## config.mk

```make
export PLATFORM = asap7
export DESIGN_NAME = uart_rx_core
export DESIGN_NICKNAME = d
export VERILOG_FILES = /design/src/rtl/uart_rx_core.sv
export SDC_FILE = /design/constraint.sdc
export NUM_CORES = 1
export LEC_CHECK = 0
export BUFFER_PORTS_ARGS = -buffer_cell BUFx2_ASAP7_75t_R
export CORE_ASPECT_RATIO = 0.9
export CORE_UTILIZATION = 54
export CORNER = BC
export CTS_CLUSTER_DIAMETER = 8
export CTS_CLUSTER_SIZE = 20
export DETAILED_ROUTE_END_ITERATION = 10
export PLACE_DENSITY = 0.82
export SLEW_MARGIN = 20
export SYNTH_ARGS = -nofsm -noshare
export SYNTH_HDL_FRONTEND = slang
export SYNTH_SLANG_ARGS = --single-unit
```

## constraint.sdc

```tcl
# times in ps, capacitances in fF
create_clock -name clk -period 185 [get_ports clk]
set_input_delay 37 -clock clk [delete_from_list [all_inputs] [get_ports clk]]
set_output_delay 37 -clock clk [all_outputs]
set_load 2 [all_outputs]
```

## src/rtl/uart_rx_core.sv

```systemverilog
// uart_rx_core: 8N1 UART receiver with mid-bit sampling.
// A falling edge on the synchronized line starts a frame. The line is then
// sampled once per bit period (start, eight data bits LSB first, stop).
// A byte is published with a one-cycle rx_end strobe only when the stop bit is high.
module uart_rx_core #(
  parameter int DIV_RATE  = 260,
  parameter int DIV_CNT_W = 9
) (
  input  logic       clk,
  input  logic       reset,
  input  logic       rx,
  output logic       rx_busy,
  output logic       rx_end,
  output logic [7:0] rx_data
);

  typedef enum logic {IDLE, RX} state_t;

  localparam logic [DIV_CNT_W-1:0] HALF_DIV    = DIV_CNT_W'(DIV_RATE / 2);
  localparam logic [DIV_CNT_W-1:0] FULL_DIV_M1 = DIV_CNT_W'(DIV_RATE - 1);
  localparam logic [DIV_CNT_W-1:0] DIV_ONE     = DIV_CNT_W'(1);
  localparam logic [3:0]           STOP_IDX    = 4'd9;

  logic                 rx_meta_q, rx_s_q, rx_s_dly_q;
  state_t               state_q, state_d;
  logic [DIV_CNT_W-1:0] div_cnt_q, div_cnt_d;
  logic [3:0]           bit_cnt_q, bit_cnt_d;
  logic [7:0]           shift_q, shift_d;
  logic                 rx_busy_q, rx_busy_d;
  logic                 rx_end_q, rx_end_d;
  logic [7:0]           rx_data_q, rx_data_d;
  logic                 start_edge;
  logic                 sample_now;

  // Only a 1->0 transition starts a frame, so a line held low cannot retrigger.
  assign start_edge = rx_s_dly_q & ~rx_s_q;
  assign sample_now = (state_q == RX) && (div_cnt_q == '0);

  // Two-flop synchronizer plus one delay stage for edge detection; all idle high.
  always_ff @(posedge clk or posedge reset) begin
    if (reset) begin
      rx_meta_q  <= 1'b1;
      rx_s_q     <= 1'b1;
      rx_s_dly_q <= 1'b1;
    end else begin
      rx_meta_q  <= rx;
      rx_s_q     <= rx_meta_q;
      rx_s_dly_q <= rx_s_q;
    end
  end

  // State register together with the counters and output registers.
  always_ff @(posedge clk or posedge reset) begin
    if (reset) begin
      state_q   <= IDLE;
      div_cnt_q <= '0;
      bit_cnt_q <= '0;
      shift_q   <= '0;
      rx_busy_q <= 1'b0;
      rx_end_q  <= 1'b0;
      rx_data_q <= '0;
    end else begin
      state_q   <= state_d;
      div_cnt_q <= div_cnt_d;
      bit_cnt_q <= bit_cnt_d;
      shift_q   <= shift_d;
      rx_busy_q <= rx_busy_d;
      rx_end_q  <= rx_end_d;
      rx_data_q <= rx_data_d;
    end
  end

  // Next state: leave RX on a false start bit or after the stop-bit sample.
  always_comb begin
    state_d = state_q;
    case (state_q)
      IDLE: begin
        if (start_edge) state_d = RX;
      end
      RX: begin
        if (sample_now) begin
          if ((bit_cnt_q == 4'd0) && rx_s_q) state_d = IDLE;
          else if (bit_cnt_q == STOP_IDX)     state_d = IDLE;
        end
      end
      default: state_d = IDLE;
    endcase
  end

  // Datapath and outputs: bit timing, byte assembly and the publish strobe.
  always_comb begin
    div_cnt_d = div_cnt_q;
    bit_cnt_d = bit_cnt_q;
    shift_d   = shift_q;
    rx_data_d = rx_data_q;
    rx_end_d  = 1'b0;
    rx_busy_d = (state_d == RX);
    case (state_q)
      IDLE: begin
        if (start_edge) begin
          div_cnt_d = HALF_DIV;
          bit_cnt_d = 4'd0;
        end
      end
      RX: begin
        if (sample_now) begin
          div_cnt_d = FULL_DIV_M1;
          bit_cnt_d = bit_cnt_q + 4'd1;
          if (bit_cnt_q == STOP_IDX) begin
            // Publish only a correctly framed byte; a low stop bit drops it.
            if (rx_s_q) begin
              rx_data_d = shift_q;
              rx_end_d  = 1'b1;
            end
          end else if (bit_cnt_q != 4'd0) begin
            // Shifting in from the top leaves data bit k-1 at position k-1.
            shift_d = {rx_s_q, shift_q[7:1]};
          end
        end else begin
          div_cnt_d = div_cnt_q - DIV_ONE;
        end
      end
      default: ;
    endcase
  end

  assign rx_busy = rx_busy_q;
  assign rx_end  = rx_end_q;
  assign rx_data = rx_data_q;

endmodule

```

## asap7_excerpts/config.mk

```make
# From asap7/config.mk (excerpt)
# The design's config.mk overrides what is set with ?=.
export DONT_USE_CELLS          = *x1p*_ASAP7* *xp*_ASAP7*
export DONT_USE_CELLS          += SDF* ICG*
export IO_PLACER_H             ?= M4
export IO_PLACER_V             ?= M5
export PLACE_DENSITY ?= 0.60
export MIN_ROUTING_LAYER       ?= M2
export MIN_CLK_ROUTING_LAYER   ?= M4
export MAX_ROUTING_LAYER       ?= M7
```

## asap7_excerpts/tech.lef

```lef
# From asap7/lef/asap7_tech_1x_201209.lef (excerpt)
LAYER M1
  TYPE ROUTING ;
  DIRECTION VERTICAL ;
  PITCH 0.036 ;
  WIDTH 0.018 ;
END M1
LAYER M2
  TYPE ROUTING ;
  DIRECTION HORIZONTAL ;
  WIDTH 0.018 ;
  PITCH 0.045 0.036 ;
END M2
LAYER M3
  TYPE ROUTING ;
  DIRECTION VERTICAL ;
  PITCH 0.036 ;
  WIDTH 0.018 ;
END M3
LAYER M4
  TYPE ROUTING ;
  DIRECTION HORIZONTAL ;
  PITCH 0.048 ;
  WIDTH 0.024 ;
END M4
LAYER M5
  TYPE ROUTING ;
  DIRECTION VERTICAL ;
  PITCH 0.048 ;
  WIDTH 0.024 ;
END M5
LAYER M6
  TYPE ROUTING ;
  DIRECTION HORIZONTAL ;
  PITCH 0.064 ;
  WIDTH 0.032 ;
END M6
LAYER M7
  TYPE ROUTING ;
  DIRECTION VERTICAL ;
  PITCH 0.064 ;
  WIDTH 0.032 ;
  TYPE ROUTING ;
  DIRECTION VERTICAL ;
END M7
# From asap7/lef/asap7sc7p5t_28_R_1x_220121a.lef (excerpt)
SITE asap7sc7p5t
  CLASS CORE ;
  SIZE 0.054 BY 0.270 ;
END asap7sc7p5t
```

## asap7_excerpts/setRC.tcl

```tcl
# From asap7/setRC.tcl (excerpt)
# kohm/um and fF/um, for estimates until the routed wires are extracted.
set_layer_rc -layer M2 -resistance 4.62311E-02 -capacitance 1.84542E-01
set_layer_rc -layer M3 -resistance 3.63251E-02 -capacitance 1.53955E-01
set_layer_rc -layer M4 -resistance 2.03083E-02 -capacitance 1.89434E-01
set_layer_rc -layer M5 -resistance 1.93005E-02 -capacitance 1.71593E-01
set_layer_rc -layer M6 -resistance 1.18619E-02 -capacitance 1.76146E-01
set_layer_rc -layer M7 -resistance 1.25311E-02 -capacitance 1.47030E-01
set_wire_rc -signal -resistance 3.23151E-02 -capacitance 1.73323E-01
set_wire_rc -clock -resistance 5.13971E-02 -capacitance 1.44549E-01
```

## asap7_excerpts/cells.lib

```liberty
/* Parts of the Liberty data used for synthesis and timing (excerpt, values as in the source). It
   holds, for a selection of cell families, the type with the most total area after synthesis of run
   1. It also covers part of the worst setup path after synthesis of run 1. Some of that path's arcs
   have their delay table, with only the index points near the path's slews and loads. Of an arc's
   conditions, only those that set its delay on the path are kept. Units and nominal conditions, the
   same in each file, are given once. Other cells, attributes and tables are omitted. */
/* asap7/lib/NLDM/asap7sc7p5t_AO_RVT_FF_nldm_211120.lib.gz */
library (asap7sc7p5t_AO_RVT_FF_nldm_211120) {
  delay_model : table_lookup;
  capacitive_load_unit (1,ff);
  leakage_power_unit : "1pW";
  time_unit : "1ps";
  voltage_unit : "1V";
  nom_temperature : 0;
  nom_voltage : 0.77;
  operating_conditions (PVT_0P77V_0C) {
    process : 1;
    temperature : 0;
    voltage : 0.77;
  }
  lu_table_template (delay_template_7x7_x1) {
    variable_1 : input_net_transition;
    variable_2 : total_output_net_capacitance;
  }
  cell (AO221x2_ASAP7_75t_R) {
    area : 0.16038;
    pin (Y) {
      direction : output;
      function : "(A1 * A2) + (B1 * B2) + (C)";
      timing () {
        related_pin : "C";
        timing_sense : positive_unate;
        timing_type : combinational;
        when : "(A1 * !A2 * !B1 * !B2)";
        cell_rise (delay_template_7x7_x1) {
          index_1 ("5, 10, 20, 40");
          index_2 ("1.44, 2.88");
          values ( \
            "15.7891, 18.2479", \
            "17.3737, 19.8283", \
            "20.392, 22.8311", \
            "25.2008, 27.6933" \
          );
        }
      }
    }
    pin (A1) {
      direction : input;
      capacitance : 0.523944;
    }
    pin (A2) {
      direction : input;
      capacitance : 0.489429;
    }
    pin (B1) {
      direction : input;
      capacitance : 0.570629;
    }
    pin (B2) {
      direction : input;
      capacitance : 0.537131;
    }
    pin (C) {
      direction : input;
      capacitance : 0.533998;
    }
  }
  cell (AOI21x1_ASAP7_75t_R) {
    area : 0.11664;
    leakage_power () {
      value : 80.7926;
    }
    pin (Y) {
      direction : output;
      function : "(!A1 * !B) + (!A2 * !B)";
    }
    pin (A1) {
      direction : input;
      capacitance : 1.23979;
    }
    pin (A2) {
      direction : input;
      capacitance : 1.08977;
    }
    pin (B) {
      direction : input;
      capacitance : 1.24162;
    }
  }
}
/* asap7/lib/NLDM/asap7sc7p5t_OA_RVT_FF_nldm_211120.lib.gz */
library (asap7sc7p5t_OA_RVT_FF_nldm_211120) {
  cell (OA21x2_ASAP7_75t_R) {
    area : 0.10206;
    leakage_power () {
      value : 118.393;
    }
    pin (Y) {
      direction : output;
      function : "(A1 * B) + (A2 * B)";
    }
    pin (A1) {
      direction : input;
      capacitance : 0.618357;
    }
    pin (A2) {
      direction : input;
      capacitance : 0.64849;
    }
    pin (B) {
      direction : input;
      capacitance : 0.636321;
    }
  }
}
/* asap7/lib/NLDM/asap7sc7p5t_SIMPLE_RVT_FF_nldm_211120.lib.gz */
library (asap7sc7p5t_SIMPLE_RVT_FF_nldm_250407) {
  lu_table_template (delay_template_7x7) {
    variable_1 : input_net_transition;
    variable_2 : total_output_net_capacitance;
  }
  cell (AND4x2_ASAP7_75t_R) {
    area : 0.11664;
    pin (Y) {
      direction : output;
      function : "(A * B * C * D)";
      timing () {
        related_pin : "C";
        timing_sense : positive_unate;
        timing_type : combinational;
        cell_rise (delay_template_7x7) {
          index_1 ("10, 20, 40");
          index_2 ("2.88, 5.76");
          values ( \
            "30.035, 35.3594", \
            "31.4812, 36.802", \
            "34.1187, 39.4937" \
          );
        }
      }
    }
    pin (A) {
      direction : input;
      capacitance : 0.656848;
    }
    pin (B) {
      direction : input;
      capacitance : 0.613642;
    }
    pin (C) {
      direction : input;
      capacitance : 0.611367;
    }
    pin (D) {
      direction : input;
      capacitance : 0.629098;
    }
  }
  cell (AND5x2_ASAP7_75t_R) {
    area : 0.2916;
    pin (Y) {
      direction : output;
      function : "(A * B * C * D * E)";
      timing () {
        related_pin : "C";
        timing_sense : positive_unate;
        timing_type : combinational;
        cell_rise (delay_template_7x7) {
          index_1 ("20, 40");
          index_2 ("5.76, 11.52, 23.04");
          values ( \
            "37.1542, 46.2272, 62.4061", \
            "39.9839, 49.1504, 65.3642" \
          );
        }
      }
    }
    pin (A) {
      direction : input;
      capacitance : 1.08663;
    }
    pin (B) {
      direction : input;
      capacitance : 1.0386;
    }
    pin (C) {
      direction : input;
      capacitance : 1.07039;
    }
    pin (D) {
      direction : input;
      capacitance : 1.03709;
    }
    pin (E) {
      direction : input;
      capacitance : 1.02537;
    }
  }
}
/* asap7/lib/NLDM/asap7sc7p5t_SEQ_RVT_FF_nldm_220123.lib */
library (asap7sc7p5t_SEQ_RVT_FF_nldm_220123) {
  lu_table_template (delay_template_7x7) {
    variable_1 : input_net_transition;
    variable_2 : total_output_net_capacitance;
  }
  cell (DFFASRHQNx1_ASAP7_75t_R) {
    area : 0.37908;
    leakage_power () {
      value : 190.671;
    }
    pin (QN) {
      direction : output;
      function : "IQN";
      timing () {
        related_pin : "CLK";
        timing_sense : non_unate;
        timing_type : rising_edge;
        cell_rise (delay_template_7x7) {
          index_1 ("5, 10");
          index_2 ("2.88, 5.76, 11.52");
          values ( \
            "46.3054, 55.9834, 72.4464", \
            "47.8334, 57.5094, 74.0094" \
          );
        }
      }
    }
    pin (CLK) {
      direction : input;
      capacitance : 0.503152;
    }
    pin (D) {
      direction : input;
      capacitance : 0.623429;
    }
    pin (RESETN) {
      direction : input;
      capacitance : 0.802909;
    }
    pin (SETN) {
      direction : input;
      capacitance : 1.16446;
    }
    ff (IQN,IQNN) {
      clear : "!SETN";
      clocked_on : "CLK";
      next_state : "!D";
      preset : "!RESETN";
    }
  }
}
```

Word-level counts from Yosys, hierarchy flattened
Index checks and enable logic that the tools add are counted.
Widths: inputs -> output; s select.

cells by class
  order comparisons = 0
  add/subtract/negate cells = 2
  shifts and indexed selects = 0
  reductions and logical operators = 8
  multiply operators = 0
  bitwise operators = 4
  divide/modulo/power cells = 0
  multiplexer cells = 15
  eq/ne operators = 3

operators with widths
  kind                 count
  $mux 9               2
  $pmux 9 s2           1
  $logic_not 9->1      1
  $sub 9x1->9 const B  1
  $mux 1               8
  $mux 4               2
  $pmux 4 s2           1
  $reduce_and 4->1     2
  $add 4x1->4 const B  1
  $eq 4x4->1 const B   1
  $logic_not 4->1      1
  $reduce_bool 4->1    1
  $not 1->1            3
  $logic_and 1x1->1    2
  $ne 2x1->1 const B   1
  $ne 2x2->1 const B   1
  $pmux 1 s2           1
  $reduce_and 2->1     1
  $and 1x1->1          1

word-level totals
  register bits = 34
  logic and storage cells = 41
  input bits = 3
  bits in read-only memories = 0
  memories = 0
  output and inout port bits = 10
  bits in latches = 0
  bits in writable memories = 0

Depth between registers and ports, before layout
Gate-level depths: netlist of run 1.

  depth in word-level cells = 5
  gate-level depth with buffers = 7
  depth with buffers taken out = 4

Least setup slack after synthesis of run 1
OpenSTA, ideal clock, no wires.

  kind = reg-to-reg
  start point = reg div_cnt_q[1]
  end point = reg bit_cnt_q[2]
  library setup time = 14.8 ps
  data required time = 170.2 ps
  setup slack = -2.1 ps
  path buffers = 0
  cell stages (with the launch flop) = 5
  arrival time = 172.2 ps
  period minus slack after synthesis = 187.1 ps
  cells stage by stage = DFFASRHQNx1 -> AND5x2 -> AND4x2 -> AND5x2 -> AO221x2

between the ends
  word-level cells in the longest chain between the ends = 4

RTL lines
  element                            RTL line  text
  start, declared                    26        logic [DIV_CNT_W-1:0] div_cnt_q, div_cnt_d;
  start signal, assigned             64        div_cnt_q <= div_cnt_d;
  $logic_not 9->1                    37        assign sample_now = (state_q == RX) && (div_cnt_q == '0);
  $logic_and 1x1->1                  37
  $ne 2x1->1 (no source line)        -
  $reduce_and 2->1 (no source line)  -
  end signal, assigned               65        bit_cnt_q <= bit_cnt_d;
  end, declared                      27        logic [3:0] bit_cnt_q, bit_cnt_d;

No other way between the ends.
A chain may end at the register's enable or synchronous reset.

Final worst setup path of run 1
  start point = reg div_cnt_q[3]
  end point = reg bit_cnt_q[2]

Same word-level chain as after synthesis.

Cells and area after synthesis of run 1, for the excerpt's cell types
instances and area
  cell type         count  area of all instances (µm²)
  DFFASRHQNx1       34     12.889
  OA21x2            21     2.143
  AOI21x1           18     2.100
  AND5x2            3      0.875
  AND4x2            3      0.350
  AO221x2           2      0.321
  other types (23)  82     7.188
  total             163    25.865

Worst setup path after synthesis of run 1, arc by arc
OpenSTA, ideal clock, no wires.

launch
  kind = reg-to-reg
  launch clock arrival = 0.0 ps

arc by arc
  cell type    timing arc  edge in and out  input slew (ps)  fanout  load capacitance (fF)  cell delay (ps)
  DFFASRHQNx1  CLK -> QN   rise -> rise     0.0              6       4.68                   50.8
  AND5x2       C -> Y      rise -> rise     37.7             6       5.21                   38.8
  AND4x2       C -> Y      rise -> rise     23.6             7       5.36                   36.5
  AND5x2       E -> Y      rise -> rise     24.5             1       0.53                   30.1
  AO221x2      C -> Y      rise -> rise     10.1             1       0.62                   16.0

at the end point
  arrival time = 172.2 ps
  data required time = 170.2 ps
  setup slack = -2.1 ps

==> results of run 1 <==
==> layer usage <==
metal  routed length, µm  part of all wire (%)  vias to the layer above
M1                     -                     -                      648
M2                   156                    39                      950
M3                   204                    51                       68
M4                    34                   8.4                       10
M5                     7                   1.7                        0
M6                     0                     0                        0
M7                     0                     0                        -
==> final timing paths <==
check / start / to / slack, ps / depth (start not counted)
hold / removal: rx / rx_meta_q / 7 / 2
setup / recovery: div_cnt_q[3] / bit_cnt_q[2] / 3 / 4
min in group asynchronous: reset / div_cnt_q[1] / 13 / 3
setup reg to reg: div_cnt_q[3] / bit_cnt_q[2] / 3 / 4
hold reg to reg: rx_meta_q / rx_s_q / 32 / 1
max in group asynchronous: reset / rx_meta_q / 145 / 3
==> layout make-up <==
type / count / area, µm² / area share (%)
flip-flops and latches: 34 / 12.89 / 41.08
multi-input cells: 95 / 10.98 / 34.99
repair buffers: 32 / 2.668 / 8.504
tie cells: 34 / 1.487 / 4.740
well taps: 48 / 1.400 / 4.461
inverters: 24 / 1.050 / 3.346
clock buffers: 7 / 0.8311 / 2.649
clock inverters: 1 / 0.07290 / 0.2323
==> critical path, stage by stage, from the launching register on <==
cell and delay [ps]:
DFFASRHQNx1 54, AND5x2 33, AND4x2 37, AND5x2 27, AO221x2 16
==> registers in the layout, summed over array words and instances, names as in the netlist <==
name,cells
rx_busy,1
div_cnt_q,9
rx_end,1
rx_s_dly_q,1
rx_s_q,1
bit_cnt_q,4
rx_data,8
shift_q,8
rx_meta_q,1
==> kinds of logic (layout without fill, tap and decap cells) <==
| family | count (synthesis) | count (layout) | synth area share (%) |
|---|---|---|---|
| buffers and inverters | 33 | 64 | 7.779 |
| XOR/XNOR | 2 | 2 | 1.240 |
| AO/OA/AOI/OAI | 59 | 59 | 25.59 |
| other | 1 | 34 | 0.1691 |
| flip-flops | 34 | 34 | 49.83 |
| AND/OR/NAND/NOR | 34 | 34 | 15.39 |
==> timing repair <==
action	in CTS	in global routing
endpoints found under the hold margin	1	0
endpoints found under the setup margin	0	9
hold buffers	1	0
setup buffers	0	1
resized for setup	0	1
==> cell usage after synthesis, drive strengths merged <==
| cell | count |
|---|---|
| DFFASRHQN | 34 |
| INV | 24 |
| OA21 | 21 |
| AOI21 | 18 |
| BUF | 9 |
| AO21 | 7 |
| AND3 | 6 |
| NOR2 | 6 |
| AND2 | 4 |
| AND4 | 4 |
| AND5 | 3 |
| AO22 | 3 |
| OAI21 | 3 |
| OR2 | 3 |
| AO221 | 2 |
| NAND2 | 2 |
| NAND3 | 2 |
| OA211 | 2 |
| OAI22 | 2 |
| OR3 | 2 |
| OR4 | 2 |
| XNOR2 | 2 |
| AOI211 | 1 |
| TIEHI | 1 |
==> through the flow <==
step / setup WS (ps) / std cells / util (%) / area, µm² / hold WS (ps)
4_1_cts: 0.5360 / 274 / 66.60 / 31.23 / 7.227
3_3_place_gp: 5.861 / 265 / 64.52 / 30.25 / 31.07
3_5_place_dp: 3.573 / 265 / 64.52 / 30.25 / 31.62
6_report: 3.405 / 275 / 66.92 / 31.38 / 7.316
2_1_floorplan: 3.581 / 196 / - / 27.31 / 27.03
5_1_grt: 0.3567 / 275 / 66.92 / 31.38 / 5.609
==> power by group through the flow <==
stage	clock [mW]	sequential (mW)	combinational, mW
2_1_floorplan	0	0.400	0.318
3_5_place_dp	0	0.404	0.365
3_3_place_gp	0	0.403	0.360
6_report	0.211	0.396	0.370
5_1_grt	0.220	0.402	0.386
4_1_cts	0.211	0.396	0.366
==> impl_metrics.ini, run 1 <==
[global_routing]
use_m2_pct = 15.79
grt_busiest_layer = M2
grtUsageTotal_pct = 6.673
gr-total-overflow = 0
use_m3_pct = 12.98
m4_usage_pct = 2.147
grt_first_pass_wirelength_um = 685
grt_max_degree = 23
first_global_vias = 1513

[critical_path]
cp-end-kind = flip-flop
critPathKind = reg2reg
start_kind = flip-flop
crit_fanout = 7
crit_arrival_ps = 207
critPathRequiredTime_ps = 210

[logic_synthesis]
mappedNetlistArea_um2 = 25.87
netlist_top_cells_area = DFFASRHQNx1, OA21x2, AOI21x1
netlist.area_leader.share_pct = 49.83
yosysSeqAreaShare_pct = 49.83
syn_avg_cell_area_um2 = 0.1587
yosys.area.top_type = DFFASRHQNx1
yosys_warnings = 1
ys_ff_latch = 34
ys_types = 29
syn_inst = 163

[layout]
fillers = 240
nets = 229
drive_gt1_share_pct = 36.12
syn2layout_area_growth_pct = 21.31
antenna_cells = 0
final_cell_mix = DFFASRHQNx1, TIEHIx1, INVx1

[power_and_ir_drop]
p_sw_mw = 0.3544
internal_power_mw = 0.6233
max-vdd-ir-drop_mv = 7.702
powerDensity_nw_per_um2 = 31160
p_comb_share_pct = 37.9
p_total_mw = 0.9777
swShare_pct = 36.25
seqPwrFrac_pct = 40.5
clockPowerShare_pct = 21.6
cellLeakagePower_nw = 15.21

[sta]
fin_tns_setup_ps = 0
finalCriticalPeriod_ps = 181.6
fmax_mhz = 5507
rsz0062_at_grt = no
maxSlewViolCount = 0
fin_crit_sh_pct = 98.16
setup_viol = 0
clock_skew_ps = 3.338
relSlewSlack_pct = 78.84
worst_pin_slew_ps = 67.70
finalHoldViolCount = 0

[run_status]
status = completed

[routing]
drt_wl_total_um = 403
post_drt_via_cell_ratio = 6.095
vias = 1676
wl_per_cell_um = 1.465
drc = 0
drtAntennaViolNets = 0
drt_iter0_drc = 37
drt_pass1_iterations = 2

[clock_tree]
htree_levels = 2
clk_latency_ps = 38
cts_tree = done
clk_path_buf_depth = 2
numClockSinks = 34
cts_inserted_buffers = 5
path_clk_slew_ps = 24
clock-root-buffer = BUFx2

[die]
die_w_um = 9.295
boundaryPins = 13
core_area_um2 = 46.89
die_area_um2 = 79.62
start_util_pct = 55.16
row_count = 24
dieHeight_um = 8.566

[place]
gp_congestion = 0.5049
dp_hpwl_um = 312.6
port_buffers = 12

[flow_run]
maxCapViolCount = 0

[worst_hold_path]
hold_class = in2reg
(Power assumes the default switching activity.)
==> run 2, diff against run 1 <==
--- a/config.mk
+++ b/config.mk
@@ -6,9 +6,11 @@
 export NUM_CORES = 1
 export LEC_CHECK = 0
 export BUFFER_PORTS_ARGS = -buffer_cell BUFx2_ASAP7_75t_R
+export CAP_MARGIN = 20
 export CORE_ASPECT_RATIO = 0.9
 export CORE_UTILIZATION = 54
 export CORNER = BC
+export CTS_BUF_LIST = BUFx4_ASAP7_75t_R BUFx8_ASAP7_75t_R BUFx16f_ASAP7_75t_R
 export CTS_CLUSTER_DIAMETER = 8
 export CTS_CLUSTER_SIZE = 20
 export DETAILED_ROUTE_END_ITERATION = 10
==> run 2 against run 1 <==
  * Largest cell class unchanged
  * Register-to-register slack improved by 2 ps
  * Wire length rose by 0.74%
  * Clock skew shrank 1.0 ps
  * Sequential cell count stayed put
  * Die area unchanged
==> impl_metrics.ini, run 2 (synthesis gave the netlist of run 1 again) <==
[critical_path]
crit_fanout = 10
slowest_stage = DFFASRHQNx1
crit_arrival_ps = 143
cp_top_family = buffers and inverters
critPathKind = reg2out
cpPeakStageDelay_ps = 47
critPathRequiredTime_ps = 148
cp-end-kind = output pin
path_cells = INVx1, BUFx6f, BUFx2
start_kind = flip-flop
cp.buffers_inverters = 3

[global_routing]
grt_max_degree = 23
first_global_vias = 1522
grt_first_pass_wirelength_um = 687
gr-total-overflow = 0
grtUsageTotal_pct = 6.682

[sta]
clock_skew_ps = 2.328
relSlewSlack_pct = 78.62
fin_crit_sh_pct = 97.34
maxSlewViolCount = 0
rsz0062_at_grt = no
worst_pin_slew_ps = 68.43
finalHoldViolCount = 0
finalCriticalPeriod_ps = 180.1
setup_viol = 0
fin_tns_setup_ps = 0
fmax_mhz = 5553
worst_slack_ps = 4.920
holdWs_ps = 5.377

[routing]
wl_per_cell_um = 1.476
vias = 1697
drt_wl_total_um = 406
post_drt_via_cell_ratio = 6.171
routed-wl-m3_um = 207
m2Wirelength_um = 154
drt_iter0_drc = 41
drc = 0
dr_wl_m4_um = 36
drt_pass1_iterations = 2
drtAntennaViolNets = 0

[clock_tree]
path_clk_slew_ps = 16
clk_latency_ps = 41
clock-root-buffer = BUFx4
htree_levels = 2
cts_tree = done
numClockSinks = 34
clk_path_buf_depth = 2
cts_inserted_buffers = 5

[layout]
final_cell_mix = DFFASRHQNx1, TIEHIx1, INVx1
nets = 229
fin_util_pct = 66.48
syn2layout_area_growth_pct = 20.52
final_cells = 275
antenna_cells = 0
drive_gt1_share_pct = 36.12
fin_area_um2 = 31.17
largest_reg_flops = 9
regMostFlops = div_cnt_q

[die]
row_count = 24
core_area_um2 = 46.89
die_area_um2 = 79.62
die_w_um = 9.295
dieHeight_um = 8.566
start_util_pct = 55.16
boundaryPins = 13

[place]
placed_area_um2 = 30.25
dp_hpwl_um = 312.6
port_buffers = 12
pre_cts_ws_ps = 3.573
gp_congestion = 0.5049
dp.cells = 265

[power_and_ir_drop]
cellLeakagePower_nw = 14.98
p_total_mw = 0.9376
max-vdd-ir-drop_mv = 6.148
powerDensity_nw_per_um2 = 30080

[worst_hold_path]
hold_class = in2reg

[run_status]
status = completed

[flow_run]
maxCapViolCount = 0
-- run 2: power breakdown --
| group | total [mW] | internal, mW | switching, mW |
|---|---|---|---|
| registers | 0.398 | 0.318 | 0.0800 |
| logic | 0.371 | 0.195 | 0.176 |
| clock network | 0.169 | 0.0711 | 0.0980 |
-- run 2: worst paths after layout --
| path | startpoint | to | slack [ps] | cells past startpoint |
|---|---|---|---|---|
| worst max-delay path | rx_busy | rx_busy | 5 | 3 |
| worst max register to register | div_cnt_q[3] | bit_cnt_q[2] | 5 | 4 |
| worst min-delay path | rx | rx_meta_q | 5 | 2 |
| min in group asynchronous | reset | div_cnt_q[1] | 12 | 3 |
| worst min register to register | rx_meta_q | rx_s_q | 31 | 1 |
| max in group asynchronous | reset | rx_s_dly_q | 148 | 3 |
-- run 2: timing repair --
action,4_1_cts,5_1_grt
hold endpoints to repair,1,0
endpoints found under the setup margin,0,9
hold buffers,1,0
setup buffers,0,1
resized for setup,0,1
-- run 2: cell type report --
class | count | area (µm²)
Clock buffer | 5 | 0.5103
Timing Repair Buffer | 32 | 2.668
Clock inverter | 3 | 0.1895
Sequential cell | 34 | 12.89
Inverter | 24 | 1.050
Tie cell | 34 | 1.487
Multi-Input combinational cell | 95 | 10.98
Fill cell | 245 | 15.72
Tap cell | 48 | 1.400
-- run 2: worst reg2reg max path: stages, from the launching register on --
cell         delay [ps]
DFFASRHQNx1          52
AND5x2               33
AND4x2               38
AND5x2               28
AO221x2              16
-- run 2: metal layers --
metal / up-vias / GRT usage, % / part of all wire [%]
M7: - / 0 / 0
M6: 0 / 0 / 0
M5: 0 / 1.677 / 1.7
M4: 10 / 2.147 / 8.9
M3: 80 / 13.10 / 51
M2: 959 / 15.69 / 38
M1: 648 / - / -
==> run 3, diff against run 2 <==
--- a/config.mk
+++ b/config.mk
@@ -5,16 +5,17 @@
 export SDC_FILE = /design/constraint.sdc
 export NUM_CORES = 1
 export LEC_CHECK = 0
+export ABC_AREA = 1
 export BUFFER_PORTS_ARGS = -buffer_cell BUFx2_ASAP7_75t_R
 export CAP_MARGIN = 20
 export CORE_ASPECT_RATIO = 0.9
-export CORE_UTILIZATION = 54
+export CORE_UTILIZATION = 55
 export CORNER = BC
 export CTS_BUF_LIST = BUFx4_ASAP7_75t_R BUFx8_ASAP7_75t_R BUFx16f_ASAP7_75t_R
 export CTS_CLUSTER_DIAMETER = 8
 export CTS_CLUSTER_SIZE = 20
 export DETAILED_ROUTE_END_ITERATION = 10
-export PLACE_DENSITY = 0.82
+export PLACE_DENSITY = 0.83
 export SLEW_MARGIN = 20
 export SYNTH_ARGS = -nofsm -noshare
 export SYNTH_HDL_FRONTEND = slang
==> run 3 against run 2 <==
  * Synthesized area increased by 14%
  * Utilization is 1.8 points higher
  * Non-clock buffer count decreased by 1
  * Combinational power increased by 32%
  * Clock skew decreased by 0.33 ps
  * Power is 7.4% higher
  * Critical path type is now reg2reg
==> impl_metrics.ini, run 3 <==
[clock_tree]
clk_latency_ps = 41
htree_levels = 2
cts_inserted_buffers = 5
numClockSinks = 34
path_clk_slew_ps = 16
cts_tree = done
cts_resized = 0
clk_path_buf_depth = 2
clock-root-buffer = BUFx4

[global_routing]
grt_first_pass_wirelength_um = 702
gr-total-overflow = 0
grtUsageTotal_pct = 6.322
first_global_vias = 1616
grt_max_degree = 16

[critical_path]
critPathRequiredTime_ps = 213
r2r_start = div_cnt_q[4]
start_kind = flip-flop
cpPeakStageDelay_ps = 46
worstRegToRegCells = 6
crit_start = div_cnt_q[4]
ff2ff_setup_slack_ps = 5
slowest_stage = DFFASRHQNx1
cp-end-kind = flip-flop
critPathKind = reg2reg
crit_fanout = 9
r2r-end = rx_data[0]
crit_arrival_ps = 208
path_cells = NAND2x1, NOR2x1, NAND3x1, BUFx3, OAI21x1, NAND2x2

[logic_synthesis]
yosys.area.top_type = DFFASRHQNx1
postSynth.asyncResetShare_pct = 100.0
ys_ff_latch = 34
mappedNetlistArea_um2 = 29.61
yosysSeqAreaShare_pct = 43.53
ys_types = 21
yosysMostFrequentCell = INVx1
netlist.area_leader.share_pct = 43.53
synth_ff_type = DFFASRHQNx1
yosys_warnings = 1
syn_avg_cell_area_um2 = 0.1473
netlist_top_cells_area = DFFASRHQNx1, NAND3x1, OAI21x1
synthTopCellsByCount = INVx1, DFFASRHQNx1, OAI21x1
syn_inst = 201

[place]
pre_cts_ws_ps = 7.727
gp_congestion = 0.5574
dp_hpwl_um = 317.5
port_buffers = 12

[power_and_ir_drop]
cellLeakagePower_nw = 17.94
p_total_mw = 1.007
powerDensity_nw_per_um2 = 28500
max-vdd-ir-drop_mv = 5.797

[sta]
maxSlewViolCount = 0
relSlewSlack_pct = 69.00
finalCriticalPeriod_ps = 180.0
finalHoldViolCount = 0
clock_skew_ps = 2.003
rsz0062_at_grt = no
worst_slack_ps = 5.046
fmax_mhz = 5557
fin_crit_sh_pct = 97.27
worst_pin_slew_ps = 99.21
setup_viol = 0
fin_tns_setup_ps = 0

[run_status]
status = completed

[worst_hold_path]
min_to = rx_meta_q
hold_depth = 2
hold_class = in2reg
hp-start = rx

[routing]
drc = 0
drtAntennaViolNets = 0
dr_wl_m4_um = 32
drt_wl_total_um = 408
drt_pass1_iterations = 2
wl_per_cell_um = 1.287
post_drt_via_cell_ratio = 5.574
m2Wirelength_um = 158
drt_iter0_drc = 24
vias = 1767
routed-wl-m3_um = 204

[die]
boundaryPins = 13
core_area_um2 = 51.76
row_count = 25
start_util_pct = 57.21
die_w_um = 9.734
dieHeight_um = 8.961
die_area_um2 = 87.23

[layout]
syn2layout_area_growth_pct = 19.30
nets = 269
layout_commonest_cell = INVx1
regMostFlops = div_cnt_q
final_cell_mix = INVx1, DFFASRHQNx1, TIEHIx1
drive_gt1_share_pct = 25.47
fillers = 254
antenna_cells = 0
largest_reg_flops = 9

[flow_run]
maxCapViolCount = 0
==> run 3: cell types whose count changed after synthesis, moves of 4 or more <==
| cell | previous run | this run |
|---|---|---|
| AND3x1 | 5 | 1 |
| AO21x1 | 7 | 3 |
| AOI21x1 | 18 | 6 |
| INVx1 | 24 | 36 |
| NAND2x1 | 2 | 24 |
| NAND2x2 | 0 | 13 |
| NAND3x1 | 2 | 20 |
| NOR2x1 | 6 | 12 |
| OA21x2 | 21 | 4 |
| OAI21x1 | 3 | 26 |
==> run 3: metrics by stage <==
| stage | cell area [µm²] | hold WS [ps] | utilization (%) | instances |
|---|---|---|---|---|
| after floorplan | 31.06 | 27.03 | - | 234 |
| after global placement | 34.22 | 31.16 | 66.11 | 305 |
| after detailed placement | 34.22 | 31.59 | 66.11 | 305 |
| after CTS | 35.15 | 4.666 | 67.92 | 315 |
| after global routing | 35.33 | 3.819 | 68.25 | 317 |
| final | 35.33 | 5.129 | 68.25 | 317 |
==> run 3: worst max path at each step <==
stage	end	cells past startpoint	slack, ps
2_1_floorplan	rx_data[0]	7	0.4
3_3_place_gp	rx_data[0]	6	8
3_5_place_dp	rx_data[1]	6	8
4_1_cts	rx_data[1]	6	5
5_1_grt	rx_data[0]	6	1
6_report	rx_data[0]	6	5
==> run 3: cell type report <==
cell class / count / area, µm² / share of cell area (%)
multi-input cells: 122 / 14.33 / 40.57
flip-flops and latches: 34 / 12.89 / 36.48
repair buffers: 31 / 2.697 / 7.635
inverters: 38 / 1.691 / 4.787
tie cells: 34 / 1.487 / 4.210
well taps: 50 / 1.458 / 4.127
clock buffers: 6 / 0.6124 / 1.733
clock inverters: 2 / 0.1604 / 0.4540
==> run 3: where the power goes <==
group	internal [mW]	switching (mW)	total [mW]
Clock	0.0835	0.0976	0.181
Combinational	0.196	0.295	0.491
Sequential	0.287	0.0479	0.335
Total	0.567	0.440	1.01
==> run 3: worst max-delay path: cells and delay by family (launching register included) <==
family | cells | cell delay, ps
DFF | 1 | 46
buffers and inverters | 1 | 26
AOI/OAI and AO/OA | 1 | 13
and+or+nand+nor | 4 | 78
==> run 3: logic make-up after synthesis <==
family          share of synthesized area [%]
simple gates                            31.41
buf+inv                                 7.927
compound gates                          15.36
flops                                   43.53
xor+xnor                                1.625
other cells                            0.1477
==> run 3: metal layers <==
metal	part of all wire [%]	vias up	track usage (%)
M3	50	78	12.62
M6	0	0	0
M5	3.2	0	2.314
M2	39	961	13.94
M7	0	-	0
M1	-	717	-
M4	7.8	11	1.969
==> run 3: repair_timing <==
action | 4_1_cts | 5_1_grt
endpoints found under the setup margin | 1 | 7
pin swaps | 0 | 0
setup buffers | 1 | 2
endpoints found under the hold margin | 1 | 0
hold buffers | 1 | 0
